[config.mk]
export PLATFORM = asap7
export DESIGN_NAME = ballot_input_conditioner
export DESIGN_NICKNAME = d
export VERILOG_FILES = /design/src/rtl/ballot_input_conditioner.sv
export SDC_FILE = /design/constraint.sdc
export NUM_CORES = 1
export LEC_CHECK = 0
export BUFFER_PORTS_ARGS = -buffer_cell BUFx4_ASAP7_75t_R
export CAP_MARGIN = 20
export CORE_MARGIN = 1.2
export CORE_UTILIZATION = 30
export CORNER = BC
export CTS_CLUSTER_SIZE = 16
export DETAILED_ROUTE_END_ITERATION = 7
export HOLD_SLACK_MARGIN = 10.0
export PLACE_DENSITY = 0.53
export RECOVER_POWER = 100
export SLEW_MARGIN = 30
export SYNTH_ARGS = -nofsm -noshare
export SYNTH_HDL_FRONTEND = slang
export SYNTH_SLANG_ARGS = --single-unit
export TNS_END_PERCENT = 20
[constraint.sdc]
# times in ps, capacitances in fF
create_clock -name clk -period 275 [get_ports clk]
set_input_delay 13.75 -clock clk [delete_from_list [all_inputs] [get_ports clk]]
set_output_delay 13.75 -clock clk [all_outputs]
set_load 2 [all_outputs]
[src/rtl/ballot_input_conditioner.sv]
// Front-panel conditioner for votingMachine: sync + debounce of the candidate buttons,
// multi-press rejection and one start/encoder_in ballot per press. Optional counter: BALLOT_CNT_EN.
module ballot_input_conditioner #(
  parameter int N_BUTTONS       = 16,
  parameter int DEBOUNCE_CYCLES = 4,
  parameter int START_CYCLES    = 2,
  parameter int GAP_CYCLES      = 11
) (
  input  logic                 clk,
  input  logic                 reset,
  input  logic [N_BUTTONS-1:0] btn_raw,
  input  logic                 enable,
  output logic [N_BUTTONS-1:0] encoder_in,
  output logic                 start,
  output logic                 busy,
  output logic                 multi_err
`ifdef BALLOT_CNT_EN
  ,
  output logic [9:0]           ballot_count
`endif
);

  localparam int DB_W   = (DEBOUNCE_CYCLES > 1) ? $clog2(DEBOUNCE_CYCLES) : 1;
  localparam int PH_MAX = (START_CYCLES > GAP_CYCLES) ? START_CYCLES : GAP_CYCLES;
  localparam int PH_W   = $clog2(PH_MAX + 1);
  localparam logic [DB_W-1:0] DB_LAST = DB_W'(DEBOUNCE_CYCLES - 1);
  localparam logic [PH_W-1:0] ST_LAST = PH_W'(START_CYCLES - 1);
  localparam logic [PH_W-1:0] GP_LAST = PH_W'(GAP_CYCLES - 1);

  typedef enum logic [1:0] {IDLE, ISSUE, GAP, WAIT_RELEASE} state_t;

  logic [N_BUTTONS-1:0] sync1_q, sync2_q;
  logic [N_BUTTONS-1:0] prev_q, prev_d;
  logic [N_BUTTONS-1:0] stable_q, stable_d;
  logic [DB_W-1:0]      db_cnt_q, db_cnt_d;
  logic [PH_W-1:0]      ph_cnt_q;
  logic [N_BUTTONS-1:0] enc_q;
  logic                 start_q, busy_q, merr_q;
  state_t               state_q;
  logic                 stable_any, stable_multi, stable_one;

  always_ff @(posedge clk) begin
    if (reset) begin
      sync1_q <= '0;
      sync2_q <= '0;
    end else begin
      sync1_q <= btn_raw;
      sync2_q <= sync1_q;
    end
  end

  // One counter shared by the whole vector: any bit changing restarts the qualification window.
  always_comb begin
    prev_d   = prev_q;
    db_cnt_d = db_cnt_q;
    stable_d = stable_q;
    if (sync2_q != prev_q) begin
      prev_d   = sync2_q;
      db_cnt_d = '0;
    end else if (db_cnt_q == DB_LAST) begin
      stable_d = prev_q;
    end else begin
      db_cnt_d = db_cnt_q + DB_W'(1);
    end
  end

  always_ff @(posedge clk) begin
    if (reset) begin
      prev_q   <= '0;
      db_cnt_q <= '0;
      stable_q <= '0;
    end else begin
      prev_q   <= prev_d;
      db_cnt_q <= db_cnt_d;
      stable_q <= stable_d;
    end
  end

  // Clearing the lowest set bit leaves something only when two or more buttons are down.
  assign stable_any   = |stable_q;
  assign stable_multi = |(stable_q & (stable_q - N_BUTTONS'(1)));
  assign stable_one   = stable_any & ~stable_multi;

  always_ff @(posedge clk) begin
    if (reset) begin
      state_q  <= IDLE;
      ph_cnt_q <= '0;
      enc_q    <= '0;
      start_q  <= 1'b0;
      busy_q   <= 1'b0;
      merr_q   <= 1'b0;
    end else begin
      merr_q <= 1'b0;
      case (state_q)
        IDLE: begin
          if (enable && stable_one) begin
            enc_q    <= stable_q;
            start_q  <= 1'b1;
            busy_q   <= 1'b1;
            ph_cnt_q <= '0;
            state_q  <= ISSUE;
          end else if (enable && stable_multi) begin
            merr_q  <= 1'b1;
            busy_q  <= 1'b1;
            state_q <= WAIT_RELEASE;
          end
        end
        ISSUE: begin
          if (ph_cnt_q == ST_LAST) begin
            start_q  <= 1'b0;
            enc_q    <= '0;
            ph_cnt_q <= '0;
            state_q  <= GAP;
          end else begin
            ph_cnt_q <= ph_cnt_q + PH_W'(1);
          end
        end
        GAP: begin
          if (ph_cnt_q == GP_LAST) begin
            ph_cnt_q <= '0;
            state_q  <= WAIT_RELEASE;
          end else begin
            ph_cnt_q <= ph_cnt_q + PH_W'(1);
          end
        end
        WAIT_RELEASE: begin
          if (!stable_any) begin
            busy_q  <= 1'b0;
            state_q <= IDLE;
          end
        end
        default: begin
          start_q <= 1'b0;
          enc_q   <= '0;
          busy_q  <= 1'b0;
          state_q <= IDLE;
        end
      endcase
    end
  end

  assign encoder_in = enc_q;
  assign start      = start_q;
  assign busy       = busy_q;
  assign multi_err  = merr_q;

`ifdef BALLOT_CNT_EN
  logic [9:0] ballot_count_q;

  always_ff @(posedge clk) begin
    if (reset) begin
      ballot_count_q <= '0;
    end else if (state_q == IDLE && enable && stable_one && ballot_count_q != 10'h3FF) begin
      ballot_count_q <= ballot_count_q + 10'd1;
    end
  end

  assign ballot_count = ballot_count_q;
`endif

endmodule

==> impl_metrics.tcl, run 1 <==
set metrics [dict create \
    hold_path_class "in -> reg" \
    finalNetCount 482 \
    cp.arrival_ps 293 \
    skew_ps 4.165 \
    cts_tree "built" \
    required_ps 317 \
    crit_path_start "stable_q[2]" \
    routed_wirelength_um 819 \
    setup_viol 0 \
    cts-root-buf "BUFx4" \
    rrSetupSlack_ps 24 \
    power.leakage_nw 41.66 \
    fmax_mhz 3991 \
    fin_crit_sh 0.9111 \
    cts.clk_slew.worst_paths_ps 23 \
    p_per_area_nw_per_um2 14590 \
    wl_per_cell_um 1.447 \
    critPathCapture "encoder_in[0]" \
    fin_crit_ps 250.6 \
    path_class "reg -> reg" \
    cts.sinks 91 \
    synth.net_count 402 \
    final_area_sq_um 65.80 \
    drv_cap 0 \
    ys.flop_type "DFFHQNx1" \
    routed-via-count 3290 \
    rr_startpoint "stable_q[2]" \
    ys_async_sr_fraction 0 \
    r2r_end "encoder_in[0]" \
    fp.dieW_um 15.88 \
    yosysUniqueCellTypes 36 \
    holdBufCountCts 50 \
    yosysWarnings 1 \
    grt_pass1_vias 3060 \
    tightest_slew_ps 195.8 \
    area_delta_synth_final_pct 20.73 \
    initial_core_util 0.3076 \
    core_sq_um 177.2 \
    outcome "finished clean" \
    clk_path_buf_depth 2 \
    viasPerCell 5.813 \
    cts_resized 0 \
    overflow 0 \
    slew_headroom 0.3882 \
    use_m4 0.02524 \
    die-area_sq_um 252.1 \
    vdd_drop_max_mv 6.253 \
    hpwl_um 595.6 \
    grt_util_all_layers 0.04295 \
    cp_max_fo 18 \
    holdWs_ps 13.31 \
    min-delay-start "btn_raw[15]" \
    grt_use_m2 0.09693 \
    antennaDiodeCount 0 \
    cp-end-kind "flip-flop" \
    drive_gt1_frac 0.4017 \
    rr_worst_depth 6 \
    h-tree-depth 3 \
    synthesis.area_sq_um 54.50 \
    clk_latency_ps 51 \
    slew_violations 0 \
    startpoint_type "flip-flop" \
    ys_seq_area_frac 0.4869 \
    final_util 0.3714 \
    port_buffers 37 \
    synthCells 383 \
    grt_max_degree 44 \
    rows 49 \
    drtAntennaViolNets 0 \
    io_pins 38 \
    place_congestion 0.4988 \
    drc 0 \
    cts_inserted_buffers 9 \
    avgSynthCellArea_sq_um 0.1423 \
    drt-initial-drc-count 85 \
    rsz0062_at_grt "no" \
    cts_setup_buffers 0 \
    first_pass_iters 3 \
    top_usage_layer "M2" \
    ys_ff_latch 91 \
    die_h_um 15.88 \
    tns_ps 0 \
    gr-usage-m3 0.07751 \
    grt_pass1_wl_mm 1.380 \
    final-hold-violation-count 0 \
    dpl_cell_area_sq_um 59.62 \
]
[cell usage in the layout (no fill, tap or decap)]
cell / instances
AOI21x1: 4
OA211x2: 17
AND3x1: 5
AND3x2: 1
AND2x2: 23
AND5x1: 19
OR3x1: 5
AO22x1: 1
AND3x4: 1
MAJx2: 2
AND4x1: 7
AO21x1: 17
BUFx24: 1
AO32x1: 2
NAND3x1: 1
OR2x2: 6
DFFHQNx1: 91
INVx1: 43
OA21x2: 2
BUFx2: 54
BUFx4: 46
XOR2x2: 16
NAND3x2: 1
OR4x1: 2
AO21x2: 9
INVx5: 2
NOR2x2: 1
CKINVDCx6p67: 2
OA222x2: 1
BUFx4f: 1
AOI211x1: 4
NAND2x1: 20
AOI221x1: 2
OA22x2: 1
OR5x1: 3
NOR2x1: 50
CKINVDCx5p33: 1
NOR3x1: 1
OAI21x1: 3
[power breakdown]
part           total, mW  leakage (nW)  switching, mW  internal [mW]
registers          0.521          14.9         0.0120          0.509
logic             0.0879          25.1         0.0384         0.0494
clock network      0.351          1.72          0.197          0.154
[kinds of logic after synthesis]
| group | count (synthesis) | share of synthesized area |
|---|---|---|
| adder cells (fa/ha/maj) | 2 | 0.004815 |
| flip-flops | 91 | 0.4869 |
| AO/OA/AOI/OAI | 63 | 0.1324 |
| XOR/XNOR | 16 | 0.04708 |
| AND/OR/NAND/NOR | 146 | 0.2616 |
| buffers and inverters | 65 | 0.06715 |
[cells in the mapped netlist, types with 3 or more instances]
cell type,count,share of area
INVx1,43,0.035
OA211x2,17,0.036
AO21x2,10,0.019
NOR2x1,50,0.080
XOR2x2,16,0.047
DFFHQNx1,91,0.49
AO21x1,16,0.026
NAND2x1,20,0.032
AOI21x1,4,0.0086
OAI21x1,3,0.0064
OR3x1,5,0.0080
AND3x1,5,0.0080
OR2x2,6,0.0096
AOI211x1,4,0.013
AND5x1,18,0.039
OR5x1,3,0.0064
BUFx2,18,0.024
AND4x1,7,0.013
AND2x2,23,0.037
[sequential cells by signal (all words and copies together) (netlist names)]
register    cells
stable_q       16
start           1
busy            1
db_cnt_q        2
sync1_q        16
sync2_q        16
multi_err       1
state_q         2
encoder_in     16
ph_cnt_q        4
prev_q         16
[critical path, cell delays in order (launching register included)]
cell and delay [ps]:
DFFHQNx1 49, AND5x1 43, AND5x1 45, NOR2x2 15
AND3x2 30, NAND3x2 36, AO21x2 20
[cell type report]
type	instances	area [sq um]
repair buffers	91	7.713
inverters	43	1.881
clock inverters	5	1.225
multi-input cells	227	24.12
flip-flops and latches	91	26.54
well taps	98	2.858
fillers	838	111.4
clock buffers	11	1.473
[layer usage]
layer | vias up | wire [um]
M7 | - | 0
M6 | 0 | 0
M5 | 0 | 14
M4 | 18 | 69
M3 | 118 | 366
M2 | 1710 | 369
M1 | 1444 | -
[worst min path at each step]
stage,end,slack [ps],depth (start not counted)
floorplan,sync1_q[0],16,1
global placement,sync2_q[7],33,1
detailed placement,sync2_q[10],33,1
CTS,sync1_q[15],12,5
global route,sync1_q[6],10,5
finish,sync1_q[15],13,5
[stage by stage]
step / total power [mW] / setup WS (ps) / cells
finish: 0.9599 / 24.44 / 566
global route: 0.9873 / 13.85 / 566
CTS: 0.9668 / 31.28 / 565
detailed placement: 0.6142 / 29.27 / 499
global placement: 0.6138 / 32.49 / 499
floorplan: 0.6009 / 44.06 / 383
Note: power is estimated with default switching activity, not from simulation.
==> run 2, diff against run 1 <==
Settings changed: CORE_ASPECT_RATIO set to 1.5, SLEW_MARGIN 30 to 25.
==> run 2 against run 1 <==
Power is 4.9% higher. Setup slack got worse by 2.5 ps. First-iteration DRC count shrank 2.4%. Critical endpoint is now encoder_in[9]. Sequential power about the same. Clock power is 13% higher. Via count fell by 2.4%. Combinational power barely moved. Largest power group unchanged. Critical path type unchanged. Register-to-register slack worse by 2 ps. Critical path depth stayed put. Highest routed layer unchanged.
==> impl_metrics.tcl, run 2 (same netlist as run 1, synthesis figures left out) <==
set metrics [dict create \
    initial_core_util 0.3069 \
    drt-initial-drc-count 83 \
    drtAntennaViolNets 0 \
    io_pins 38 \
    required_ps 317 \
    fin_crit_sh 0.9200 \
    cts_setup_buffers 0 \
    cp_max_fo 18 \
    startpoint_type "flip-flop" \
    hpwl_um 605.2 \
    crit_chain "AND5x1, AND5x1, NOR2x2, AND3x2, NAND3x2, AO21x2" \
    cts_resized 0 \
    drc 0 \
    port_buffers 37 \
    wl_per_cell_um 1.361 \
    h-tree-depth 3 \
    crit_slowest_cell "DFFHQNx1" \
    hold_path_class "in -> reg" \
    cpPeakStageDelay_ps 48 \
    final-hold-violation-count 0 \
    holdBufCountCts 50 \
    wl_m2_um 300 \
    grt_pass1_vias 3167 \
    grt_pass1_wl_mm 1.367 \
    fmax_mhz 3952 \
    grt_max_degree 44 \
    fillCellCount 831 \
    path_class "reg -> reg" \
    clk_latency_ps 50 \
    skew_ps 4.116 \
    finalPower_mw 1.007 \
    die-area_sq_um 253.5 \
    p_per_area_nw_per_um2 15130 \
    fin_crit_ps 253.0 \
    routed_wirelength_um 799 \
    power.leakage_nw 42.04 \
    finalNetCount 481 \
    drv_cap 0 \
    setup_viol 0 \
    slew_headroom 0.4402 \
    final_area_sq_um 66.51 \
    overflow 0 \
    cts_tree "built" \
    routed-via-count 3211 \
    viasPerCell 5.470 \
    fp.dieW_um 13.41 \
    rsz0062_at_grt "no" \
    wl_m3_um 427 \
    cts-root-buf "BUFx4" \
    dpl_cell_area_sq_um 60.26 \
    antennaDiodeCount 0 \
    tns_ps 0 \
    die_h_um 18.91 \
    cts.sinks 91 \
    dr_wl_m4_um 50 \
    grt_util_all_layers 0.04096 \
    outcome "finished clean" \
    vdd_drop_max_mv 4.102 \
    clk_path_buf_depth 2 \
    area_delta_synth_final_pct 22.04 \
    drive_gt1_frac 0.4004 \
    first_pass_iters 3 \
    highest_layer "M5" \
    rows 60 \
    cts_inserted_buffers 9 \
    place_congestion 0.5339 \
    cp-end-kind "flip-flop" \
    cpLargestDelayFamily "simple AND/OR/NAND/NOR gates" \
    core_sq_um 177.6 \
    final_cell_mix "91 x DFFHQNx1, 53 x BUFx2, 50 x NOR2x1" \
    cpMostUsedCell "AND5x1" \
    critPathBufInv 0 \
    tightest_slew_ps 179.1 \
    cp.arrival_ps 295 \
    cts.clk_slew.worst_paths_ps 24 \
    final_common_cell "DFFHQNx1" \
    slew_violations 0 \
]
[run 2: path summary, 6_finish.rpt]
check	slack [ps]	to	start	depth (start not counted)
worst max-delay path	22	encoder_in[9]	stable_q[3]	6
worst min-delay path	13	sync1_q[12]	btn_raw[12]	5
worst max register to register	22	encoder_in[9]	stable_q[3]	6
worst min register to register	31	sync2_q[2]	sync1_q[2]	1
[run 2: metrics by stage]
step	hold WS (ps)	std cells	utilization	worst slack [ps]
after floorplan	15.90	383	-	44.06
after global placement	32.88	521	0.3393	30.48
after detailed placement	33.02	521	0.3393	27.70
after CTS	12.03	587	0.3759	29.41
after global routing	10.89	587	0.3745	13.58
final	13.16	587	0.3745	21.99
[run 2: metal layers]
layer	GRT usage	up-vias
M7	0	-
M6	0	0
M5	0.01532	0
M4	0.01641	21
M3	0.08929	92
M2	0.07731	1656
M1	-	1442
[run 2: tightest hold or removal path: stages]
cell    delay, ps
BUFx2          10
BUFx4          17
BUFx2          12
AND2x2         12
BUFx2          12
[run 2: area by class of cell]
class / count / area (sq um) / area share
clock buffers: 11 / 1.793 / 0.02696
clock inverters: 5 / 1.050 / 0.01578
inverters: 43 / 1.881 / 0.02828
multi-input cells: 227 / 24.12 / 0.3626
flip-flops and latches: 91 / 26.54 / 0.3989
well taps: 120 / 3.499 / 0.05261
repair buffers: 90 / 7.640 / 0.1149
[run 2: power by group]
| group | total [mW] | leakage (nW) | switching (mW) | internal [mW] |
|---|---|---|---|---|
| combinational | 0.0877 | 25.0 | 0.0386 | 0.0491 |
| sequential | 0.521 | 14.9 | 0.0120 | 0.509 |
| clock | 0.398 | 2.14 | 0.203 | 0.195 |
| total | 1.01 | 42.0 | 0.254 | 0.753 |
==> run 3, diff against run 2 <==
Settings changed: CTS_BUF_LIST set to BUFx8_ASAP7_75t_R.
==> run 3 against run 2 <==
Non-clock buffer count fell by 5. Combinational power fell by 1%. Largest power group unchanged. First-iteration DRC count is 6.0% higher. Power is 1.5% lower. Largest cell class unchanged. Critical path depth stayed put. Global-route usage hardly changed. Setup slack better by 1.5 ps.
==> impl_metrics.tcl, run 3 (same netlist as run 1, synthesis figures left out) <==
set metrics [dict create \
    cpPeakStageDelay_ps 46 \
    fin_crit_sh 0.9146 \
    slew_headroom 0.4336 \
    setup_viol 0 \
    dr_wl_m4_um 42 \
    area_delta_synth_final_pct 21.29 \
    drive_gt1_frac 0.3939 \
    wl_m3_um 427 \
    power.leakage_nw 41.72 \
    grt_pass1_vias 3157 \
    drt-initial-drc-count 88 \
    overflow 0 \
    viasPerCell 5.517 \
    core_sq_um 177.6 \
    required_ps 309 \
    critPathBufInv 0 \
    antennaDiodeCount 0 \
    hold_path_class "in -> reg" \
    multi_input_area_sq_um 24.12 \
    skew_ps 4.480 \
    cpLargestDelayFamily "simple AND/OR/NAND/NOR gates" \
    fin_crit_ps 251.5 \
    p_per_area_nw_per_um2 14990 \
    drc 0 \
    cts-root-buf "BUFx8" \
    die_h_um 18.91 \
    io_pins 38 \
    cts_tree "built" \
    cpMostUsedCell "AND5x1" \
    cts_inserted_buffers 9 \
    regArea_sq_um 26.54 \
    cts_setup_buffers 0 \
    die-area_sq_um 253.5 \
    final_common_cell "DFFHQNx1" \
    cts_resized 0 \
    first_pass_iters 2 \
    rows 60 \
    grt_util_all_layers 0.04089 \
    holdBufCountCts 44 \
    drv_cap 0 \
    drtAntennaViolNets 0 \
    cp-end-kind "flip-flop" \
    final-hold-violation-count 0 \
    switchingPower_mw 0.2593 \
    cts.clk_slew.worst_paths_ps 15 \
    place_congestion 0.5339 \
    clkPwrFrac 0.384 \
    finalPower_mw 0.9911 \
    initial_core_util 0.3069 \
    finalNetCount 476 \
    routed-via-count 3211 \
    clk_latency_ps 44 \
    fp.dieW_um 13.41 \
    cts.sinks 91 \
    pwr-share-comb 0.087 \
    hpwl_um 605.2 \
    cp.arrival_ps 286 \
    h-tree-depth 3 \
    slew_violations 0 \
    tns_ps 0 \
    seq_power_share 0.528 \
    wl_m2_um 308 \
    swShare 0.2617 \
    routed_wirelength_um 802 \
    crit_chain "AND5x1, AND5x1, NOR2x2, AND3x2, NAND3x2, AO21x2" \
    cp_max_fo 18 \
    intPower_mw 0.7317 \
    final_cell_mix "91 x DFFHQNx1, 50 x NOR2x1, 48 x BUFx2" \
    rsz0062_at_grt "no" \
    path_class "reg -> reg" \
    grt_pass1_wl_mm 1.366 \
    port_buffers 37 \
    crit_slowest_cell "DFFHQNx1" \
    wl_per_cell_um 1.378 \
    fillCellCount 834 \
    clk_path_buf_depth 2 \
    grt_max_degree 44 \
    tightest_slew_ps 181.2 \
    vdd_drop_max_mv 4.465 \
    startpoint_type "flip-flop" \
    fmax_mhz 3976 \
    outcome "finished clean" \
]
-- run 3: changes by cell type in the layout (fill, tap and decap cells not counted) --
| cell | previous run | this run |
|---|---|---|
| BUFx4 | 46 | 37 |
| BUFx8 | 0 | 9 |
| BUFx2 | 53 | 48 |
| BUFx24 | 2 | 0 |
| INVx4 | 0 | 2 |
-- run 3: path summary, 6_finish.rpt --
check	start	endpoint	slack, ps	cells after the start
worst min-delay path	btn_raw[4]	sync1_q[4]	11	4
worst max-delay path	stable_q[3]	encoder_in[9]	23	6
worst max register to register	stable_q[3]	encoder_in[9]	23	6
worst min register to register	sync1_q[2]	sync2_q[2]	32	1
-- run 3: area by class of cell --
class	instances	area share
multi-input combinational	227	0.3648
clock buffer	9	0.02382
tap	120	0.05293
clock inverter	7	0.01853
timing repair buffer	85	0.1101
sequential	91	0.4014
inverter	43	0.02845
-- run 3: power groups by stage --
stage               Clock [mW]  Sequential (mW)  Combinational (mW)
floorplan                    0            0.538              0.0627
global placement             0            0.541              0.0732
detailed placement           0            0.541              0.0736
CTS                      0.388            0.524              0.0871
global route             0.402            0.524              0.0909
finish                   0.381            0.524              0.0864
-- run 3: tightest hold or removal path, stage by stage --
cell and delay (ps):
BUFx2 10, BUFx4 17, BUFx2 12, AND2x2 12
-- run 3: metrics by stage --
step	cell area [sq um]	setup WS, ps	cells	hold slack, ps	utilization
detailed placement	60.26	27.70	521	33.02	0.3393
finish	66.11	23.48	582	11.44	0.3723
floorplan	54.50	44.06	383	15.90	-
global route	66.11	15.27	582	10.01	0.3723
CTS	66.27	31.42	581	10.08	0.3732
global placement	60.26	30.48	521	32.88	0.3393
-- run 3: per-layer routing --
metal | global-route usage | share of wire | vias up
M1 | - | - | 1432
M5 | 0.01767 | 0.030 | 0
M2 | 0.07735 | 0.38 | 1670
M4 | 0.01360 | 0.052 | 20
M3 | 0.08929 | 0.53 | 89
M6 | 0 | 0 | 0
M7 | 0 | 0 | -
